File: config.mk
export PLATFORM = asap7
export DESIGN_NAME = bullet_fire_arbiter
export DESIGN_NICKNAME = d
export VERILOG_FILES = /design/src/rtl/bullet_fire_arbiter.sv
export SDC_FILE = /design/constraint.sdc
export NUM_CORES = 1
export LEC_CHECK = 0
export BUFFER_PORTS_ARGS = -buffer_cell BUFx3_ASAP7_75t_R
export CORE_ASPECT_RATIO = 0.7
export CORE_UTILIZATION = 25
export CORNER = BC
export DETAILED_ROUTE_END_ITERATION = 8
export RECOVER_POWER = 100
export SLEW_MARGIN = 20
export SYNTH_ARGS = -nofsm -noshare
export SYNTH_HDL_FRONTEND = slang
export SYNTH_SLANG_ARGS = --single-unit
File: constraint.sdc
# times in ps, capacitances in fF
create_clock -name frame_clk -period 320 [get_ports frame_clk]
set_clock_uncertainty 10 [all_clocks]
set_input_delay 0 -clock frame_clk [delete_from_list [all_inputs] [get_ports frame_clk]]
set_output_delay 0 -clock frame_clk [all_outputs]
set_load 1 [all_outputs]
File: src/rtl/bullet_fire_arbiter.sv
// bullet_fire_arbiter
//
// Picks one tank per shot and drives the single shared write port of the
// bullet array. Tanks are served round-robin. A tank may fire when its
// request is up, its cooldown has expired, its health is positive and it
// still has a free bullet slot. A granted shot is held on the write port
// until the array accepts it. After acceptance the tank's cooldown reloads.
//
// Ports
//   frame_clk           : the only clock
//   Reset_n             : synchronous, active-low reset
//   fire_req[t]         : level fire request per tank
//   tank_x/y[t]         : tank position (10 bits each)
//   tank_dir[t]         : facing: 0 up, 1 right, 2 down, 3 left
//   health[t]           : current health, two's complement
//   slot_busy[t]        : bit s set means bullet slot s of tank t is active
//   wr_valid/wr_ready   : write handshake into the bullet array
//   wr_tank/wr_slot     : write target
//   wr_data             : bullet word {9'b0, dir, y, x, 1'b1}
//   fire_ack[t]         : one-cycle pulse after tank t's bullet is written
//   cooling[t]          : high while tank t's cooldown counter is nonzero
module bullet_fire_arbiter #(
  parameter int TANK_NUM   = 2,
  parameter int BULLET_NUM = 8,
  parameter int COOLDOWN   = 15
) (
  input  logic                          frame_clk,
  input  logic                          Reset_n,
  input  logic [TANK_NUM-1:0]           fire_req,
  input  logic [9:0]                    tank_x    [TANK_NUM],
  input  logic [9:0]                    tank_y    [TANK_NUM],
  input  logic [1:0]                    tank_dir  [TANK_NUM],
  input  logic [31:0]                   health    [TANK_NUM],
  input  logic [BULLET_NUM-1:0]         slot_busy [TANK_NUM],
  output logic                          wr_valid,
  input  logic                          wr_ready,
  output logic [$clog2(TANK_NUM)-1:0]   wr_tank,
  output logic [$clog2(BULLET_NUM)-1:0] wr_slot,
  output logic [31:0]                   wr_data,
  output logic [TANK_NUM-1:0]           fire_ack,
  output logic [TANK_NUM-1:0]           cooling
);

  localparam int TW = $clog2(TANK_NUM);
  localparam int SW = $clog2(BULLET_NUM);
  localparam int CW = $clog2(COOLDOWN + 1);

  typedef enum logic {
    IDLE  = 1'b0,
    ISSUE = 1'b1
  } state_e;

  state_e                state_q,    state_d;
  logic [TW-1:0]         rr_ptr_q,   rr_ptr_d;
  logic [CW-1:0]         cd_q [TANK_NUM];
  logic [CW-1:0]         cd_d [TANK_NUM];
  logic                  wr_valid_q, wr_valid_d;
  logic [TW-1:0]         wr_tank_q,  wr_tank_d;
  logic [SW-1:0]         wr_slot_q,  wr_slot_d;
  logic [31:0]           wr_data_q,  wr_data_d;
  logic [TANK_NUM-1:0]   fire_ack_q, fire_ack_d;

  logic [TANK_NUM-1:0]   eligible;
  logic                  grant_found;
  logic [TW-1:0]         grant;
  logic [SW-1:0]         free_slot;
  logic                  slot_found;
  int                    idx;

  // Per-tank fire eligibility and the registered cooling view.
  always_comb begin
    for (int t = 0; t < TANK_NUM; t++) begin
      eligible[t] = fire_req[t] && (cd_q[t] == '0) &&
                    ($signed(health[t]) > 0) && !(&slot_busy[t]);
      cooling[t]  = (cd_q[t] != '0);
    end
  end

  // Round-robin search starting at rr_ptr, then lowest free slot of the
  // winner. The wrap is a compare-and-subtract so TANK_NUM need not be a
  // power of two.
  always_comb begin
    // NOTE: every variable written here gets a default first so no latch is inferred.
    grant_found = 1'b0;
    grant       = '0;
    idx         = 0;
    for (int i = 0; i < TANK_NUM; i++) begin
      idx = int'(rr_ptr_q) + i;
      if (idx >= TANK_NUM) idx = idx - TANK_NUM;
      if (!grant_found && eligible[idx]) begin
        grant_found = 1'b1;
        grant       = TW'(idx);
      end
    end

    slot_found = 1'b0;
    free_slot  = '0;
    for (int s = 0; s < BULLET_NUM; s++) begin
      if (!slot_found && !slot_busy[grant][s]) begin
        slot_found = 1'b1;
        free_slot  = SW'(s);
      end
    end
  end

  // Next-state, payload, cooldown and ack logic.
  always_comb begin
    state_d    = state_q;
    rr_ptr_d   = rr_ptr_q;
    wr_valid_d = wr_valid_q;
    wr_tank_d  = wr_tank_q;
    wr_slot_d  = wr_slot_q;
    wr_data_d  = wr_data_q;
    fire_ack_d = '0;

    // Cooldowns run down in every state and stop at zero.
    for (int t = 0; t < TANK_NUM; t++) begin
      cd_d[t] = (cd_q[t] != '0) ? cd_q[t] - CW'(1) : '0;
    end

    case (state_q)
      IDLE: begin
        if (grant_found) begin
          wr_valid_d = 1'b1;
          wr_tank_d  = grant;
          wr_slot_d  = free_slot;
          wr_data_d  = {9'd0, tank_dir[grant], tank_y[grant], tank_x[grant], 1'b1};
          state_d    = ISSUE;
        end
      end
      ISSUE: begin
        // The shot is committed: inputs are not re-checked while waiting.
        if (wr_ready) begin
          wr_valid_d            = 1'b0;
          fire_ack_d[wr_tank_q] = 1'b1;
          cd_d[wr_tank_q]       = CW'(COOLDOWN);  // reload wins over decrement
          rr_ptr_d              = (wr_tank_q == TW'(TANK_NUM - 1)) ? '0 : wr_tank_q + TW'(1);
          state_d               = IDLE;
        end
      end
      default: state_d = IDLE;
    endcase
  end

  always_ff @(posedge frame_clk) begin
    // NOTE: sequential state uses non-blocking assignments only.
    if (!Reset_n) begin
      state_q    <= IDLE;
      rr_ptr_q   <= '0;
      wr_valid_q <= 1'b0;
      wr_tank_q  <= '0;
      wr_slot_q  <= '0;
      wr_data_q  <= '0;
      fire_ack_q <= '0;
      // NOTE: the cooldown array is a handful of flops and must start at zero, so it is reset like any other state.
      for (int t = 0; t < TANK_NUM; t++) cd_q[t] <= '0;
    end else begin
      state_q    <= state_d;
      rr_ptr_q   <= rr_ptr_d;
      wr_valid_q <= wr_valid_d;
      wr_tank_q  <= wr_tank_d;
      wr_slot_q  <= wr_slot_d;
      wr_data_q  <= wr_data_d;
      fire_ack_q <= fire_ack_d;
      for (int t = 0; t < TANK_NUM; t++) cd_q[t] <= cd_d[t];
    end
  end

  assign wr_valid = wr_valid_q;
  assign wr_tank  = wr_tank_q;
  assign wr_slot  = wr_slot_q;
  assign wr_data  = wr_data_q;
  assign fire_ack = fire_ack_q;

endmodule

File: asap7_excerpts/config.mk
# Some lines of asap7/config.mk
# The design's config.mk overrides what is set with ?=.
export DONT_USE_CELLS          = *x1p*_ASAP7* *xp*_ASAP7*
export DONT_USE_CELLS          += SDF* ICG*
export PLACE_DENSITY ?= 0.60
export MIN_ROUTING_LAYER       ?= M2
export MIN_CLK_ROUTING_LAYER   ?= M4
export MAX_ROUTING_LAYER       ?= M7
File: asap7_excerpts/tech.lef
# Some lines of asap7/lef/asap7_tech_1x_201209.lef
LAYER M2
  TYPE ROUTING ;
  DIRECTION HORIZONTAL ;
  WIDTH 0.018 ;
  PITCH 0.045 0.036 ;
END M2
LAYER M3
  TYPE ROUTING ;
  DIRECTION VERTICAL ;
  PITCH 0.036 ;
  WIDTH 0.018 ;
END M3
LAYER M4
  TYPE ROUTING ;
  DIRECTION HORIZONTAL ;
  PITCH 0.048 ;
  WIDTH 0.024 ;
END M4
LAYER M5
  TYPE ROUTING ;
  DIRECTION VERTICAL ;
  PITCH 0.048 ;
  WIDTH 0.024 ;
END M5
LAYER M6
  TYPE ROUTING ;
  DIRECTION HORIZONTAL ;
  PITCH 0.064 ;
  WIDTH 0.032 ;
END M6
LAYER M7
  TYPE ROUTING ;
  DIRECTION VERTICAL ;
  PITCH 0.064 ;
  WIDTH 0.032 ;
  TYPE ROUTING ;
  DIRECTION VERTICAL ;
END M7
# Some lines of asap7/lef/asap7sc7p5t_28_R_1x_220121a.lef
SITE asap7sc7p5t
  CLASS CORE ;
  SIZE 0.054 BY 0.270 ;
END asap7sc7p5t
File: asap7_excerpts/setRC.tcl
# Some lines of asap7/setRC.tcl
# Resistance in kohm and capacitance in fF, per um of wire. Final timing uses extracted values instead.
set_layer_rc -layer M2 -resistance 4.62311E-02 -capacitance 1.84542E-01
set_layer_rc -layer M3 -resistance 3.63251E-02 -capacitance 1.53955E-01
set_layer_rc -layer M4 -resistance 2.03083E-02 -capacitance 1.89434E-01
set_layer_rc -layer M5 -resistance 1.93005E-02 -capacitance 1.71593E-01
set_layer_rc -layer M6 -resistance 1.18619E-02 -capacitance 1.76146E-01
set_layer_rc -layer M7 -resistance 1.25311E-02 -capacitance 1.47030E-01
set_wire_rc -signal -resistance 3.23151E-02 -capacitance 1.73323E-01
set_wire_rc -clock -resistance 5.13971E-02 -capacitance 1.44549E-01
File: asap7_excerpts/cells.lib
/* Excerpt of the cell library that the flow read, with its values unchanged. Cells: for some kinds
   of gate, the type with the most instances after synthesis (run 1). It also covers part of the
   worst setup path after synthesis (run 1). Some of that path's arcs have their delay table, with
   only the index points near the path's slews and loads. Further tables are examples, with their
   first few index points only. Units and nominal conditions, the same in each file, are given once.
   Everything else is left out. */
/* asap7/lib/NLDM/asap7sc7p5t_AO_RVT_FF_nldm_211120.lib.gz */
library (asap7sc7p5t_AO_RVT_FF_nldm_211120) {
  delay_model : table_lookup;
  capacitive_load_unit (1,ff);
  leakage_power_unit : "1pW";
  time_unit : "1ps";
  voltage_unit : "1V";
  input_threshold_pct_fall : 50;
  input_threshold_pct_rise : 50;
  nom_temperature : 0;
  nom_voltage : 0.77;
  output_threshold_pct_fall : 50;
  output_threshold_pct_rise : 50;
  slew_lower_threshold_pct_fall : 10;
  slew_lower_threshold_pct_rise : 10;
  slew_upper_threshold_pct_fall : 90;
  slew_upper_threshold_pct_rise : 90;
  operating_conditions (PVT_0P77V_0C) {
    process : 1;
    temperature : 0;
    voltage : 0.77;
  }
  lu_table_template (delay_template_7x7_x1) {
    variable_1 : input_net_transition;
    variable_2 : total_output_net_capacitance;
  }
  cell (AO21x1_ASAP7_75t_R) {
    area : 0.08748;
    leakage_power () {
      value : 82.0151;
    }
    pin (Y) {
      direction : output;
      function : "(A1 * A2) + (B)";
      max_capacitance : 46.08;
    }
    pin (A1) {
      direction : input;
      capacitance : 0.620008;
    }
    pin (A2) {
      direction : input;
      capacitance : 0.634173;
    }
    pin (B) {
      direction : input;
      capacitance : 0.634463;
    }
  }
  cell (AOI211x1_ASAP7_75t_R) {
    area : 0.17496;
    pin (Y) {
      direction : output;
      function : "(!A1 * !B * !C) + (!A2 * !B * !C)";
      max_capacitance : 46.08;
      timing () {
        related_pin : "A2";
        timing_sense : negative_unate;
        timing_type : combinational;
        cell_fall (delay_template_7x7_x1) {
          index_1 ("5, 10, 20");
          index_2 ("5.76, 11.52");
          values ( \
            "32.0951, 55.1416", \
            "33.5663, 56.4637", \
            "36.5249, 59.4617" \
          );
        }
      }
    }
    pin (A1) {
      direction : input;
      capacitance : 0.91577;
    }
    pin (A2) {
      direction : input;
      capacitance : 0.997;
    }
    pin (B) {
      direction : input;
      capacitance : 0.975073;
    }
    pin (C) {
      direction : input;
      capacitance : 1.05968;
    }
  }
}
/* asap7/lib/NLDM/asap7sc7p5t_INVBUF_RVT_FF_nldm_220122.lib.gz */
library (asap7sc7p5t_INVBUF_RVT_FF_nldm_211120) {
  cell (INVx1_ASAP7_75t_R) {
    area : 0.04374;
    leakage_power () {
      value : 32.6162;
    }
    pin (Y) {
      direction : output;
      function : "!A";
      max_capacitance : 46.08;
    }
    pin (A) {
      direction : input;
      capacitance : 0.683716;
    }
  }
}
/* asap7/lib/NLDM/asap7sc7p5t_OA_RVT_FF_nldm_211120.lib.gz */
library (asap7sc7p5t_OA_RVT_FF_nldm_211120) {
  lu_table_template (delay_template_7x7_x1) {
    variable_1 : input_net_transition;
    variable_2 : total_output_net_capacitance;
  }
  cell (OA211x2_ASAP7_75t_R) {
    area : 0.11664;
    leakage_power () {
      value : 109.87;
    }
    pin (Y) {
      direction : output;
      function : "(A1 * B * C) + (A2 * B * C)";
      max_capacitance : 92.16;
      timing () {
        related_pin : "A2";
        timing_sense : positive_unate;
        timing_type : combinational;
        cell_fall (delay_template_7x7_x1) {
          index_1 ("5, 10");
          index_2 ("1.44, 2.88");
          values ( \
            "22.2619, 25.0591", \
            "23.5575, 26.3436" \
          );
        }
      }
    }
    pin (A1) {
      direction : input;
      capacitance : 0.541166;
    }
    pin (A2) {
      direction : input;
      capacitance : 0.570419;
    }
    pin (B) {
      direction : input;
      capacitance : 0.437017;
    }
    pin (C) {
      direction : input;
      capacitance : 0.447261;
    }
  }
}
/* asap7/lib/NLDM/asap7sc7p5t_SIMPLE_RVT_FF_nldm_211120.lib.gz */
library (asap7sc7p5t_SIMPLE_RVT_FF_nldm_250407) {
  lu_table_template (delay_template_7x7) {
    variable_1 : input_net_transition;
    variable_2 : total_output_net_capacitance;
  }
  cell (AND3x4_ASAP7_75t_R) {
    area : 0.20412;
    pin (Y) {
      direction : output;
      function : "(A * B * C)";
      max_capacitance : 184.32;
      timing () {
        related_pin : "A";
        timing_sense : positive_unate;
        timing_type : combinational;
        cell_rise (delay_template_7x7) {
          index_1 ("20, 40");
          index_2 ("2.88, 5.76, 11.52");
          values ( \
            "23.0439, 25.983, 30.875", \
            "27.0469, 30.0486, 35.0354" \
          );
        }
      }
    }
    pin (A) {
      direction : input;
      capacitance : 1.08526;
    }
    pin (B) {
      direction : input;
      capacitance : 1.04071;
    }
    pin (C) {
      direction : input;
      capacitance : 1.07619;
    }
  }
  cell (AND5x2_ASAP7_75t_R) {
    area : 0.2916;
    pin (Y) {
      direction : output;
      function : "(A * B * C * D * E)";
      max_capacitance : 368.64;
      timing () {
        related_pin : "D";
        timing_sense : positive_unate;
        timing_type : combinational;
        cell_rise (delay_template_7x7) {
          index_1 ("5, 10");
          index_2 ("5.76, 11.52");
          values ( \
            "35.7028, 44.7814", \
            "36.7205, 45.7916" \
          );
        }
      }
    }
    pin (A) {
      direction : input;
      capacitance : 1.08663;
    }
    pin (B) {
      direction : input;
      capacitance : 1.0386;
    }
    pin (C) {
      direction : input;
      capacitance : 1.07039;
    }
    pin (D) {
      direction : input;
      capacitance : 1.03709;
    }
    pin (E) {
      direction : input;
      capacitance : 1.02537;
    }
  }
  cell (OR4x1_ASAP7_75t_R) {
    area : 0.10206;
    pin (Y) {
      direction : output;
      function : "(A) + (B) + (C) + (D)";
      max_capacitance : 46.08;
      timing () {
        related_pin : "C";
        timing_sense : positive_unate;
        timing_type : combinational;
        cell_fall (delay_template_7x7) {
          index_1 ("20, 40, 80");
          index_2 ("0.72, 1.44");
          values ( \
            "27.6714, 30.5369", \
            "30.6466, 33.6204", \
            "35.292, 38.3431" \
          );
        }
      }
    }
    pin (A) {
      direction : input;
      capacitance : 0.65693;
    }
    pin (B) {
      direction : input;
      capacitance : 0.613645;
    }
    pin (C) {
      direction : input;
      capacitance : 0.612334;
    }
    pin (D) {
      direction : input;
      capacitance : 0.630443;
    }
  }
}
/* asap7/lib/NLDM/asap7sc7p5t_SEQ_RVT_FF_nldm_220123.lib */
library (asap7sc7p5t_SEQ_RVT_FF_nldm_220123) {
  lu_table_template (delay_template_7x7) {
    variable_1 : input_net_transition;
    variable_2 : total_output_net_capacitance;
  }
  power_lut_template (passive_power_template_7x1) {
    variable_1 : input_transition_time;
  }
  cell (DFFHQNx1_ASAP7_75t_R) {
    area : 0.2916;
    leakage_power () {
      value : 150.698;
    }
    pin (QN) {
      direction : output;
      function : "IQN";
      max_capacitance : 46.08;
      timing () {
        related_pin : "CLK";
        timing_sense : non_unate;
        timing_type : rising_edge;
        cell_rise (delay_template_7x7) {
          index_1 ("5, 10");
          index_2 ("1.44, 2.88, 5.76");
          values ( \
            "37.0862, 42.5329, 51.6495", \
            "38.6193, 44.0722, 53.2093" \
          );
        }
      }
    }
    pin (CLK) {
      direction : input;
      capacitance : 0.52201;
      internal_power () {
        when : "(!D * !QN)";
        fall_power (passive_power_template_7x1) {
          index_1 ("5, 10");
          values ( \
            "0.729938, 0.724046" \
          );
        }
      }
    }
    pin (D) {
      direction : input;
      capacitance : 0.62135;
    }
    ff (IQN,IQNN) {
      clocked_on : "CLK";
      next_state : "!D";
    }
  }
}
# == Word-level counts from Yosys, hierarchy flattened ==
# Memories as Yosys holds them, arrays and structs flattened.
# Cells that the tools add are included.
# op_classes
addsub,6
multipliers,0
div_mod_pow,0
n_lt_le_gt_ge,11
eq_ne,2
shifts,0
mux,57
bitwise_logic,6
reduce_logical,42
# op_table
cell,count
"> comparator 32 x 1 -> 1 bit, second input constant",2
"< comparator 32 x 3 -> 1 bit, second input constant",2
2-to-1 mux 32 bit,2
2-to-1 mux 10 bit,6
2-to-1 mux 8 bit,5
2-to-1 mux 1 bit,26
2-to-1 mux 4 bit,5
2-to-1 mux 3 bit,6
logical AND 1 bit,16
zero test 1 bit,16
AND reduction 8 bit,2
zero test 4 bit,2
OR 8 bit,1
nonzero test 4 bit,2
"subtractor 4 x 1 -> 4 bit, second input constant",2
"greater-or-equal comparator 2 bit, second input constant",3
2-to-1 mux 2 bit,3
AND reduction 2 bit,3
demux 4 bit (select 1 bit),1
"inequality test 2 bit, second input constant",2
NOT 1 -> 2 bit,2
case mux 1 bit (2 select lines),2
AND reduction 3 bit,1
"subtractor 1 x 2 -> 3 bit, second input constant",1
10 further kinds,11
# word_totals
register_bits,32
latch_bits,0
ram_bits,8
romBits,0
out_inout_bits,41
elab_cells,132
memories,1
# mem_list
memory,words,width,read_ports,rd_clocked_by_memory_dff,write_ports,line_no,text
cd_q,2,4,2,0,2,55,logic [CW-1:0] cd_q [TANK_NUM];

# == Logic depth before layout (Yosys ltp) ==
# Gate-level depths: netlist (run 1).
# An unclocked memory read counts as a cell.
# logic_depth
depth_word,37
ltp_mapped,8
mapped_depth_nobuf,7

# == Worst setup path after synthesis (run 1) ==
# OpenSTA, ideal clock, no wires.
# synth_timing
path_kind,flip-flop to flip-flop
start,mem cd_q[0][0] (netlist name)
end,"reg wr_slot_q[1], in the netlist wr_slot[1]"
setup_time_ps,10.1
t_arrival_ps,238.3
required_ps,299.9
path_slack_ps,61.7
stages_incl_launch_ff,8
n_path_buf,0
period_less_slack_ps,258.3
cell_sequence,DFFHQNx1 -> AND3x4 -> AND2x4 -> AND5x2 -> AOI211x1 -> OR4x1 -> OA211x2 -> OA211x2
# synth_lines
item,line_no,text
"start, declared",55,
"end signal, assigned",162,wr_slot_q <= wr_slot_d;
"end, declared",59,"logic [SW-1:0] wr_slot_q, wr_slot_d;"

# == The excerpt's cells in the synthesized netlist (run 1) ==
# synth_cells_by_type
lib_cell,count,area_um2
AO21x1,55,4.811
INVx1,47,2.056
DFFHQNx1,40,11.664
OA211x2,30,3.499
OR4x1,17,1.735
AND5x2,1,0.292
AND3x4,1,0.204
AOI211x1,1,0.175
types not in the excerpt (23),111,10.541
total,303,34.977

# == Worst setup path after synthesis (run 1), arc by arc ==
# OpenSTA, ideal clock, no wires.
# synth_path_start
path_kind,flip-flop to flip-flop
launch_clock_arrival_ps,0.0
# synth_arcs
lib_cell,arc,edge_in_out,input_slew_ps,fanout,output_load_fF,cell_delay_ps,out_arrival_ps
DFFHQNx1,CLK -> QN,rise -> rise,0.0,5,4.66,46.6,46.6
AND3x4,A -> Y,rise -> rise,35.8,2,1.72,25.0,71.6
AND2x4,B -> Y,rise -> rise,9.1,3,2.27,14.7,86.3
AND5x2,D -> Y,rise -> rise,7.7,2,1.92,30.2,116.5
AOI211x1,A2 -> Y,rise -> fall,13.6,10,7.42,41.2,157.8
OR4x1,C -> Y,fall -> fall,75.2,1,0.43,33.5,191.3
OA211x2,B -> Y,fall -> fall,9.5,1,0.57,25.3,216.5
OA211x2,A2 -> Y,fall -> fall,9.1,1,0.62,21.7,238.3
# synth_capture
t_arrival_ps,238.3
required_ps,299.9
path_slack_ps,61.7

==> results of run 1 <==
logic make-up (layout without fill, tap and decap cells):
group | count (synthesis) | after routing | synth area share
AND/OR/NAND/NOR | 88 | 88 | 0.2497
XOR/XNOR | 2 | 2 | 0.009170
other | 1 | 9 | 0.001251
flip-flops | 40 | 40 | 0.3335
AO/OA/AOI/OAI | 98 | 98 | 0.2855
buffers and inverters | 74 | 295 | 0.1209
sequential cells by signal, indices dropped and copies added (netlist names):
| register | flops |
|---|---|
| state_q | 1 |
| wr_valid | 1 |
| rr_ptr_q | 1 |
| cd_q | 8 |
| wr_slot | 3 |
| wr_data | 23 |
| fire_ack | 2 |
| wr_tank | 1 |
placed cells by master (no fill, tap or decap):
cell	synthesis	routed
BUFx3	4	131
BUFx2	21	112
AO21x1	55	55
INVx1	47	47
DFFHQNx1	40	40
OA211x2	30	30
AND2x2	26	27
OR4x1	17	17
AND4x1	9	9
TIELOx1	1	9
NAND2x1	7	8
AND3x1	6	6
OR2x2	5	5
NOR2x1	5	5
BUFx4	0	5
OR5x1	4	4
OAI21x1	4	4
OR3x1	3	3
AOI21x1	3	3
AND5x1	1	2
XNOR2x2	2	2
OA21x2	2	2
AND3x4	1	1
NOR3x1	1	1
AO32x1	1	1
AO211x2	1	1
AOI211x1	1	1
AO22x1	1	1
worst max-delay path, delay by kind of cell, from the launching register on:
| kind | cells | cell delay, ps |
|---|---|---|
| flops | 1 | 53 |
| compound gates | 3 | 62 |
| buf+inv | 2 | 54 |
| simple gates | 4 | 109 |
power by group through the flow:
stage | registers [mW] | clock network (mW) | logic [mW]
4_1_cts | 0.334 | 0.0985 | 0.560
2_1_floorplan | 0.334 | 0 | 0.369
3_3_place_gp | 0.341 | 0 | 0.510
3_5_place_dp | 0.342 | 0 | 0.513
5_1_grt | 0.337 | 0.104 | 0.559
6_report | 0.333 | 0.0960 | 0.529
final cells by class:
cell class                 count  area (µm²)
fill                         687       81.90
inverter                      47       2.056
timing repair buffer         243       19.62
clock buffer                   5      0.5103
tie                            9      0.3937
tap                           72       2.100
sequential                    40       11.66
multi-input combinational    188       18.75
worst paths after layout:
path	slack (ps)	end
worst min register to register	27	wr_data[0]
worst max register to register	29	wr_slot[1]
worst max-delay path	29	wr_slot[1]
worst min-delay path	1	wr_slot[0]
metal layers:
layer / part of all wire / global-route usage / wire [µm]
M2: 0.41 / 0.1570 / 442
M3: 0.39 / 0.1247 / 428
M4: 0.14 / 0.03926 / 152
M5: 0.061 / 0.02255 / 67
M6: 0 / 0 / 0
M7: 0 / 0 / 0
per-stage QoR:
stage          instances  utilization  hold slack (ps)  worst slack [ps]  cell area, µm²
6_report             604       0.4022            1.033             28.84           55.10
5_1_grt              604       0.4022            1.254             19.81           55.10
4_1_cts              604       0.4078           0.2116             47.13           55.87
3_5_place_dp         520       0.3621            13.99             53.66           49.60
3_3_place_gp         520       0.3621            14.53             56.56           49.60
2_1_floorplan        311            -          -0.3049             61.65           35.33
==> summary.txt, run 1 <==
Min path
  • Hold Crit Start: slot_busy[4]
  • Hold depth: 4
  • Worst Hold Class: input port to flop

Placed design
  • Port Buf Inserts: 160
  • Post-DP HPWL: 843.2 µm
  • GP Congestion: 0.5537

Logic synthesis
  • Yosys top cell area share: 0.3335
  • Cell with the most instances after synthesis: AO21x1
  • Commonest cells in the netlist: AO21x1, INVx1, DFFHQNx1
  • Synthesized area: 34.98 µm²
  • Async set-reset flop share out of synthesis: 0
  • Largest cells by area after synthesis: DFFHQNx1, AO21x1, OA211x2
  • Sequential fraction of the synthesis area: 0.3335
  • Cell taking the most area after synthesis: DFFHQNx1
  • Synthesized flop and latch total: 40
  • Prevailing post-synth register cell: DFFHQNx1
  • Post-Syn Instances: 303
  • Synth Area per Inst: 0.1154 µm²
  • Yosys cell types: 31
  • Yosys warning count: 1

Job
  • Max cap viols: 0

Timing
  • Min cycle time layout: 291.2 ps
  • Final hold violation count: 0
  • Fin Setup TNS: 0 ps
  • Final number of max-transition violations: 0
  • Fmax: 3435 MHz
  • Fin crit share: 0.9099
  • Max_slew headroom: 0.5683
  • Worst-Margin Slew: 138.1 ps
  • Endpoints failing setup: 0
  • RSZ-0062 raised after global routing: no

Setup path
  • WP data arrival: 321 ps
  • R2R cell count: 9
  • R2R Path Start: cd_q[0][0]
  • Worst setup SP type: flop
  • CP required: 350 ps
  • CP startpoint: cd_q[0][0]
  • Slowest CP cell: DFFHQNx1
  • Critical path class: flop to flop
  • Crit-path cells: AND3x4 > AND2x2 > AND5x1 > AOI211x1 > BUFx2 > OR4x1 > OA211x2 > BUFx2 > OA211x2
  • CP max stage delay: 53 ps
  • Worst Setup End Kind: flop
  • Critical Path Fanout Max: 28

CTS
  • Total CTS buffers: 5
  • CTS tree: built
  • H-tree depth: 2
  • Clock Latency Late Sink: 41 ps
  • Setup Buffers After CTS: 0
  • Clock tree sinks: 40
  • Clk buf depth: 2
  • Cts hold-fix bufs: 79
  • CTS root buf: BUFx4
  • Clock-pin transition on the worst setup and hold timing paths: 17 ps
  • Resized Gates After CTS: 0

Finish
  • P&R area growth vs syn: 57.53%
  • Layout Nets: 663
  • N_diodes: 0
  • Share of post-route cells with drive strength above 1: 0.5940

Floorplanning
  • Area of the die: 192.0 µm²
  • Die height: 11.90 µm
  • FP Rows: 36
  • Die width: 16.14 µm
  • Num ports: 170
  • Initial Util: 0.2553
  • Placeable Area: 137.0 µm²

Power and ir drop
  • Static leakage: 34.33 nW
  • Max VDD drop: 3158 µV
  • Seq pwr share: 0.347
  • Net Sw Frac: 0.3270
  • Cell Pwr Density: 17390 mW/mm²
  • Power Total: 958.0 µW
  • Combinational power share: 0.552
  • Clock group share of total power: 0.100
  • Power Internal: 644.7 µW
  • Net Switching: 313.3 µW

Route
  • Final WL: 1090 µm
  • Total number of vias: 3657
  • DR DRC count: 0
  • 1st-iter DRT viols: 65
  • Routed Antenna Nets: 0
  • Drt pass-1 iters: 4
  • Wire per inst: 1.805 µm
  • Vias per inst: 6.055

Global route
  • Vias in the first global route: 3763
  • Total Routing Usage GR: 0.06992
  • GRT overflow: 0
  • Largest net degree at the start of global routing: 35
  • First-pass GRT wire length: 1741 µm

Run status
  • Outcome: complete, no violations
Power figures use the tool's default switching activity.
==> run 2: changes to the inputs <==
--- a/config.mk
+++ b/config.mk
@@ -10,6 +10,7 @@
 export CORE_UTILIZATION = 25
 export CORNER = BC
 export DETAILED_ROUTE_END_ITERATION = 8
+export GPL_TIMING_DRIVEN = 0
 export RECOVER_POWER = 100
 export SLEW_MARGIN = 20
 export SYNTH_ARGS = -nofsm -noshare
==> summary.txt, run 2 (synthesis gave the netlist of run 1 again) <==
Setup path
  • R2R Path Start: cd_q[0][0]
  • Critical path class: flop to flop
  • Worst setup SP type: flop
  • Most used cell, CP: AND2x2
  • WP data arrival: 324 ps (+3 ps)
  • Slowest CP cell: DFFHQNx1
  • Worst reg-to-reg setup slack: 26 ps (-3 ps)
  • CP startpoint: cd_q[0][0]
  • Worst Setup End Kind: flop
  • CP max stage delay: 53 ps (about the same)
  • Critical Path Fanout Max: 10 (-64%)
  • Crit-path cells: AND3x4 > AND2x2 > AND5x1 > AOI211x1 > BUFx6f > AND2x2 > AO21x1 > BUFx2 > OA211x2
  • CP required: 350 ps (about the same)
  • Crit Reg-Reg Endpoint: wr_data[21]
  • R2R cell count: 9 (unchanged)

Floorplanning
  • Initial Util: 0.2553 (unchanged)
  • Placeable Area: 137.0 µm² (unchanged)
  • FP Rows: 36 (unchanged)
  • Die height: 11.90 µm (unchanged)
  • Area of the die: 192.0 µm² (unchanged)
  • Num ports: 170 (unchanged)
  • Die width: 16.14 µm (unchanged)

Finish
  • Commonest non-fill, non-tap cell in the layout: BUFx2
  • Largest register FFs: 23 (unchanged)
  • Final non-filler cell total: 625 (+3.5%)
  • P&R area growth vs syn: 62.61%
  • N_diodes: 0 (unchanged)
  • Layout Nets: 682 (+2.9%)
  • Commonest cells after routing, fill and taps aside: BUFx2, BUFx3, AO21x1
  • Multi-input logic area: 18.81 µm² (+0.31%)
  • Post-route cell area: 56.88 µm² (+3.2%)
  • Sequential cell area: 11.66 µm² (unchanged)
  • Fill cells: 736 (+7.1%)
  • Share of post-route cells with drive strength above 1: 0.6112 (+0.01723)

CTS
  • Total CTS buffers: 5 (unchanged)
  • Setup Buffers After CTS: 0 (unchanged)
  • Clock-pin transition on the worst setup and hold timing paths: 18 ps (about the same)
  • Clock tree sinks: 40 (unchanged)
  • Clk buf depth: 2 (unchanged)
  • Resized Gates After CTS: 0 (unchanged)
  • Clock Latency Late Sink: 42 ps (about the same)
  • H-tree depth: 2 (unchanged)
  • CTS root buf: BUFx4
  • CTS tree: built
  • Cts hold-fix bufs: 76 (-3.8%)

Power and ir drop
  • Clock group share of total power: 0.114 (+0.014)
  • Combinational power share: 0.559 (+0.007)
  • Net Sw Frac: 0.3255 (-0.001542)
  • Cell Pwr Density: 17610 mW/mm² (+1.3%)
  • Static leakage: 35.90 nW (+4.6%)
  • Seq pwr share: 0.327 (-0.020)
  • Max VDD drop: 3354 µV (+6.2%)
  • Power Internal: 675.7 µW (+4.8%)
  • Net Switching: 326.1 µW (+4.1%)

Route
  • Vias per inst: 5.714 (-5.6%)
  • Drt pass-1 iters: 3 (-1)
  • Wire per inst: 1.787 µm (-0.97%)
  • Total number of vias: 3571 (-2.4%)
  • DR DRC count: 0 (unchanged)
  • Final WL: 1117 µm (+2.5%)
  • Routed Antenna Nets: 0 (unchanged)
  • 1st-iter DRT viols: 99 (+52%)

Timing
  • Fmax: 3404 MHz (-0.88%)
  • Min cycle time layout: 293.7 ps (+2.590 ps)
  • RSZ-0062 raised after global routing: no
  • Fin crit share: 0.9180 (+0.008093)
  • Worst-Margin Slew: 95.71 ps (-42.43 ps)
  • Fin Setup TNS: 0 ps (unchanged)
  • Worst hold slack: -0.01327 ps (-1.046 ps)
  • Final hold violation count: 1 (+1)
  • Endpoints failing setup: 0 (unchanged)
  • Max_slew headroom: 0.7009 (+0.1326)
  • Final number of max-transition violations: 0 (unchanged)

Min path
  • Worst Hold Class: input port to flop
  • Hold Crit Start: Reset_n
  • Hold Crit Endpoint: wr_data[0]
  • Hold depth: 5 (+1)

Global route
  • Total Routing Usage GR: 0.07131 (+0.001386)
  • Largest net degree at the start of global routing: 12 (-66%)
  • GRT overflow: 0 (unchanged)
  • First-pass GRT wire length: 1770 µm (+1.7%)
  • Vias in the first global route: 3809 (+1.2%)

Run status
  • Violated checks: hold timing
  • Outcome: complete, but fails checks

Placed design
  • Post-DP HPWL: 889.5 µm (+5.5%)
  • Cell Count Post-Placement: 542 (+4.2%)
  • GP Congestion: 0.5533 (about the same)
  • DP Area: 51.34 µm² (+3.5%)
  • Port Buf Inserts: 159 (-0.63%)

Job
  • Max cap viols: 0 (unchanged)
==> run 2: stage by stage <==
step                      setup WS (ps)  utilization  total power [mW]  hold slack (ps)
after floorplan                   61.65            -            0.7030          -0.3049
after global placement            43.22       0.3747            0.8772            14.11
after detailed placement          40.96       0.3747            0.8820            14.53
after CTS                         33.27       0.4206             1.038           0.2935
after global routing              14.74       0.4152             1.043           0.7596
final                             26.25       0.4152             1.002         -0.01327
==> run 2: cell type report <==
type	count	share of cell area
Multi-Input combinational cell	188	0.3307
Inverter	47	0.03614
Timing Repair Buffer	235	0.3338
Tie cell	9	0.006921
Tap cell	72	0.03691
Sequential cell	40	0.2051
Clock buffer	7	0.01307
Buffer	27	0.03743
==> run 2: worst max-delay path by stage <==
stage                   to  depth (start not counted)
6_report       wr_data[21]                          9
5_1_grt        wr_data[21]                          9
4_1_cts        wr_data[21]                          9
3_5_place_dp    wr_data[1]                          8
3_3_place_gp   wr_data[20]                          8
2_1_floorplan   wr_slot[1]                          7
==> run 2: worst max-delay path, delay by kind of cell (launching register included) <==
| kind | cells | cell delay (ps) |
|---|---|---|
| flops | 1 | 53 |
| buf+inv | 2 | 44 |
| compound gates | 3 | 86 |
| simple gates | 4 | 94 |
==> run 2: per-layer routing <==
metal | up-vias | wire (µm) | GRT usage
M1 | 1537 | - | -
M2 | 1729 | 456 | 0.1553
M3 | 230 | 439 | 0.1296
M4 | 75 | 145 | 0.04028
M5 | 0 | 75 | 0.02543
M6 | 0 | 0 | 0
M7 | - | 0 | 0
==> run 2: power groups by stage <==
stage          logic (mW)  registers [mW]  clock network, mW
6_report            0.560           0.328              0.114
5_1_grt             0.590           0.331              0.122
4_1_cts             0.593           0.329              0.116
3_5_place_dp        0.546           0.336                  0
3_3_place_gp        0.541           0.336                  0
2_1_floorplan       0.369           0.334                  0
==> run 3: changes to the inputs <==
--- a/config.mk
+++ b/config.mk
@@ -11,6 +11,7 @@
 export CORNER = BC
 export DETAILED_ROUTE_END_ITERATION = 8
 export GPL_TIMING_DRIVEN = 0
+export PLACE_DENSITY = 0.54
 export RECOVER_POWER = 100
 export SLEW_MARGIN = 20
 export SYNTH_ARGS = -nofsm -noshare
==> constraint.sdc (replaced) <==
# times in ps, capacitances in fF
create_clock -name frame_clk -period 360 [get_ports frame_clk]
set_clock_uncertainty 10 [all_clocks]
set_input_delay 0 -clock frame_clk [delete_from_list [all_inputs] [get_ports frame_clk]]
set_output_delay 0 -clock frame_clk [all_outputs]
set_load 1 [all_outputs]
==> summary.txt, run 3 (synthesis gave the netlist of run 1 again) <==
Finish
  • N_diodes: 0 (unchanged)
  • Commonest cells after routing, fill and taps aside: BUFx2, BUFx3, AO21x1
  • Share of post-route cells with drive strength above 1: 0.6126 (+0.001401)
  • Fill cells: 733 (-0.41%)
  • Commonest non-fill, non-tap cell in the layout: BUFx2
  • P&R area growth vs syn: 62.61% (unchanged)
  • Fin util: 0.4152 (unchanged)
  • Largest register FFs: 23 (unchanged)
  • Layout Nets: 683 (+0.15%)

Global route
  • GRT overflow: 0 (unchanged)
  • Total Routing Usage GR: 0.06939 (-0.001923)
  • Vias in the first global route: 3808 (-0.026%)
  • Largest net degree at the start of global routing: 13 (+1)
  • First-pass GRT wire length: 1717 µm (-3.0%)

Route
  • Drt pass-1 iters: 4 (+1)
  • Wire per inst: 1.735 µm (-2.9%)
  • Routed Antenna Nets: 0 (unchanged)
  • Final WL: 1088 µm (-2.6%)
  • DR DRC count: 0 (unchanged)
  • Vias per inst: 5.837 (+2.2%)
  • Total number of vias: 3660 (+2.5%)
  • 1st-iter DRT viols: 68 (-31%)

Timing
  • Fmax: 3390 MHz (-0.43%)
  • Worst-Margin Slew: 79.94 ps (-15.77 ps)
  • Worst hold slack: -0.3485 ps (-0.3352 ps)
  • Fin crit share: 0.8195 (-0.09846)
  • Final hold violation count: 1 (unchanged)
  • Fin Setup TNS: 0 ps (unchanged)
  • RSZ-0062 raised after global routing: no
  • Min cycle time layout: 295.0 ps (+1.272 ps)
  • Endpoints failing setup: 0 (unchanged)
  • Final number of max-transition violations: 0 (unchanged)
  • Max_slew headroom: 0.7502 (+0.04928)

Setup path
  • R2R Path Start: cd_q[0][0]
  • WP data arrival: 326 ps (+2 ps)
  • Worst reg-to-reg setup slack: 65 ps (+39 ps)
  • R2R cell count: 9 (unchanged)
  • Crit-path cells: AND3x4 > AND2x2 > AND5x1 > AOI211x1 > BUFx2 > AND2x2 > AO21x1 > BUFx2 > OA211x2
  • Worst Setup End Kind: flop
  • Crit path to: wr_data[3]
  • Critical Path Fanout Max: 10 (unchanged)
  • Worst setup SP type: flop
  • CP startpoint: cd_q[0][0]
  • CP required: 391 ps (+41 ps)
  • Crit Reg-Reg Endpoint: wr_data[3]
  • Critical path class: flop to flop
  • Slowest CP cell: DFFHQNx1
  • CP max stage delay: 53 ps (about the same)

CTS
  • CTS root buf: BUFx4
  • Clock tree sinks: 40 (unchanged)
  • Clock-pin transition on the worst setup and hold timing paths: 17 ps (about the same)
  • Setup Buffers After CTS: 0 (unchanged)
  • H-tree depth: 2 (unchanged)
  • CTS tree: built
  • Clk buf depth: 2 (unchanged)
  • Total CTS buffers: 5 (unchanged)
  • Clock Latency Late Sink: 42 ps (about the same)
  • Resized Gates After CTS: 0 (unchanged)

Floorplanning
  • Die width: 16.14 µm (unchanged)
  • Die height: 11.90 µm (unchanged)
  • Initial Util: 0.2553 (unchanged)
  • Area of the die: 192.0 µm² (unchanged)
  • FP Rows: 36 (unchanged)
  • Num ports: 170 (unchanged)
  • Placeable Area: 137.0 µm² (unchanged)

Placed design
  • GP Congestion: 0.5659 (+2.3%)
  • Port Buf Inserts: 159 (unchanged)
  • Post-DP HPWL: 893 µm (+0.39%)

Power and ir drop
  • Power Total: 888.9 µW (-11%)
  • Max VDD drop: 3163 µV (-5.7%)
  • Cell Pwr Density: 15630 mW/mm² (-11%)
  • Static leakage: 35.80 nW (-0.28%)

Job
  • Max cap viols: 0 (unchanged)

Min path
  • Worst Hold Class: input port to flop

Run status
  • Violated checks: hold timing
  • Outcome: complete, but fails checks
## run 3: power breakdown
group	switching (mW)	internal, mW
Sequential	0.0266	0.265
Clock	0.0579	0.0482
Combinational	0.206	0.286
## run 3: worst min path at each step
stage / startpoint / endpoint / slack (ps) / cells after the start
2_1_floorplan: wr_ready / wr_valid / -0.3 / 2
3_3_place_gp: wr_ready / wr_valid / 14 / 3
3_5_place_dp: wr_ready / wr_valid / 15 / 3
4_1_cts: Reset_n / wr_data[0] / 0.2 / 5
5_1_grt: Reset_n / wr_tank / 2 / 4
6_report: Reset_n / wr_data[0] / -0.3 / 5
## run 3: cell type report
class | count | area [µm²] | area share
inverter | 47 | 2.056 | 0.03614
buffer | 27 | 1.983 | 0.03486
clock buffer | 7 | 0.7436 | 0.01307
tie | 9 | 0.3937 | 0.006921
timing repair buffer | 236 | 19.06 | 0.3350
tap | 72 | 2.100 | 0.03691
multi-input combinational | 188 | 18.81 | 0.3307
clock inverter | 1 | 0.07290 | 0.001282
sequential | 40 | 11.66 | 0.2051
## run 3: critical path: cells and delay by family, from the launching register on
| family | cells | cell delay, ps |
|---|---|---|
| AOI/OAI and AO/OA | 3 | 80 |
| buffers and inverters | 2 | 51 |
| DFF | 1 | 53 |
| and+or+nand+nor | 4 | 96 |
## run 3: layer usage
layer	vias up	track usage	routed length [µm]
M6	0	0	0
M2	1795	0.1472	432
M3	246	0.1260	440
M4	79	0.04272	150
M1	1540	-	-
M5	0	0.02587	64
M7	-	0	0
## run 3: repair_timing
| action | CTS | global route |
|---|---|---|
| endpoints found under the hold margin | 39 | 0 |
| endpoints found under the setup margin | 0 | 0 |
| hold buffers | 77 | 0 |
## run 3: per-stage QoR
step | worst slack [ps] | cell area (µm²) | cells
after floorplan | 101.7 | 35.33 | 311
after global placement | 80.35 | 51.34 | 542
after detailed placement | 81.18 | 51.34 | 542
after CTS | 74.56 | 57.77 | 627
after global routing | 53.02 | 56.88 | 627
final | 64.98 | 56.88 | 627
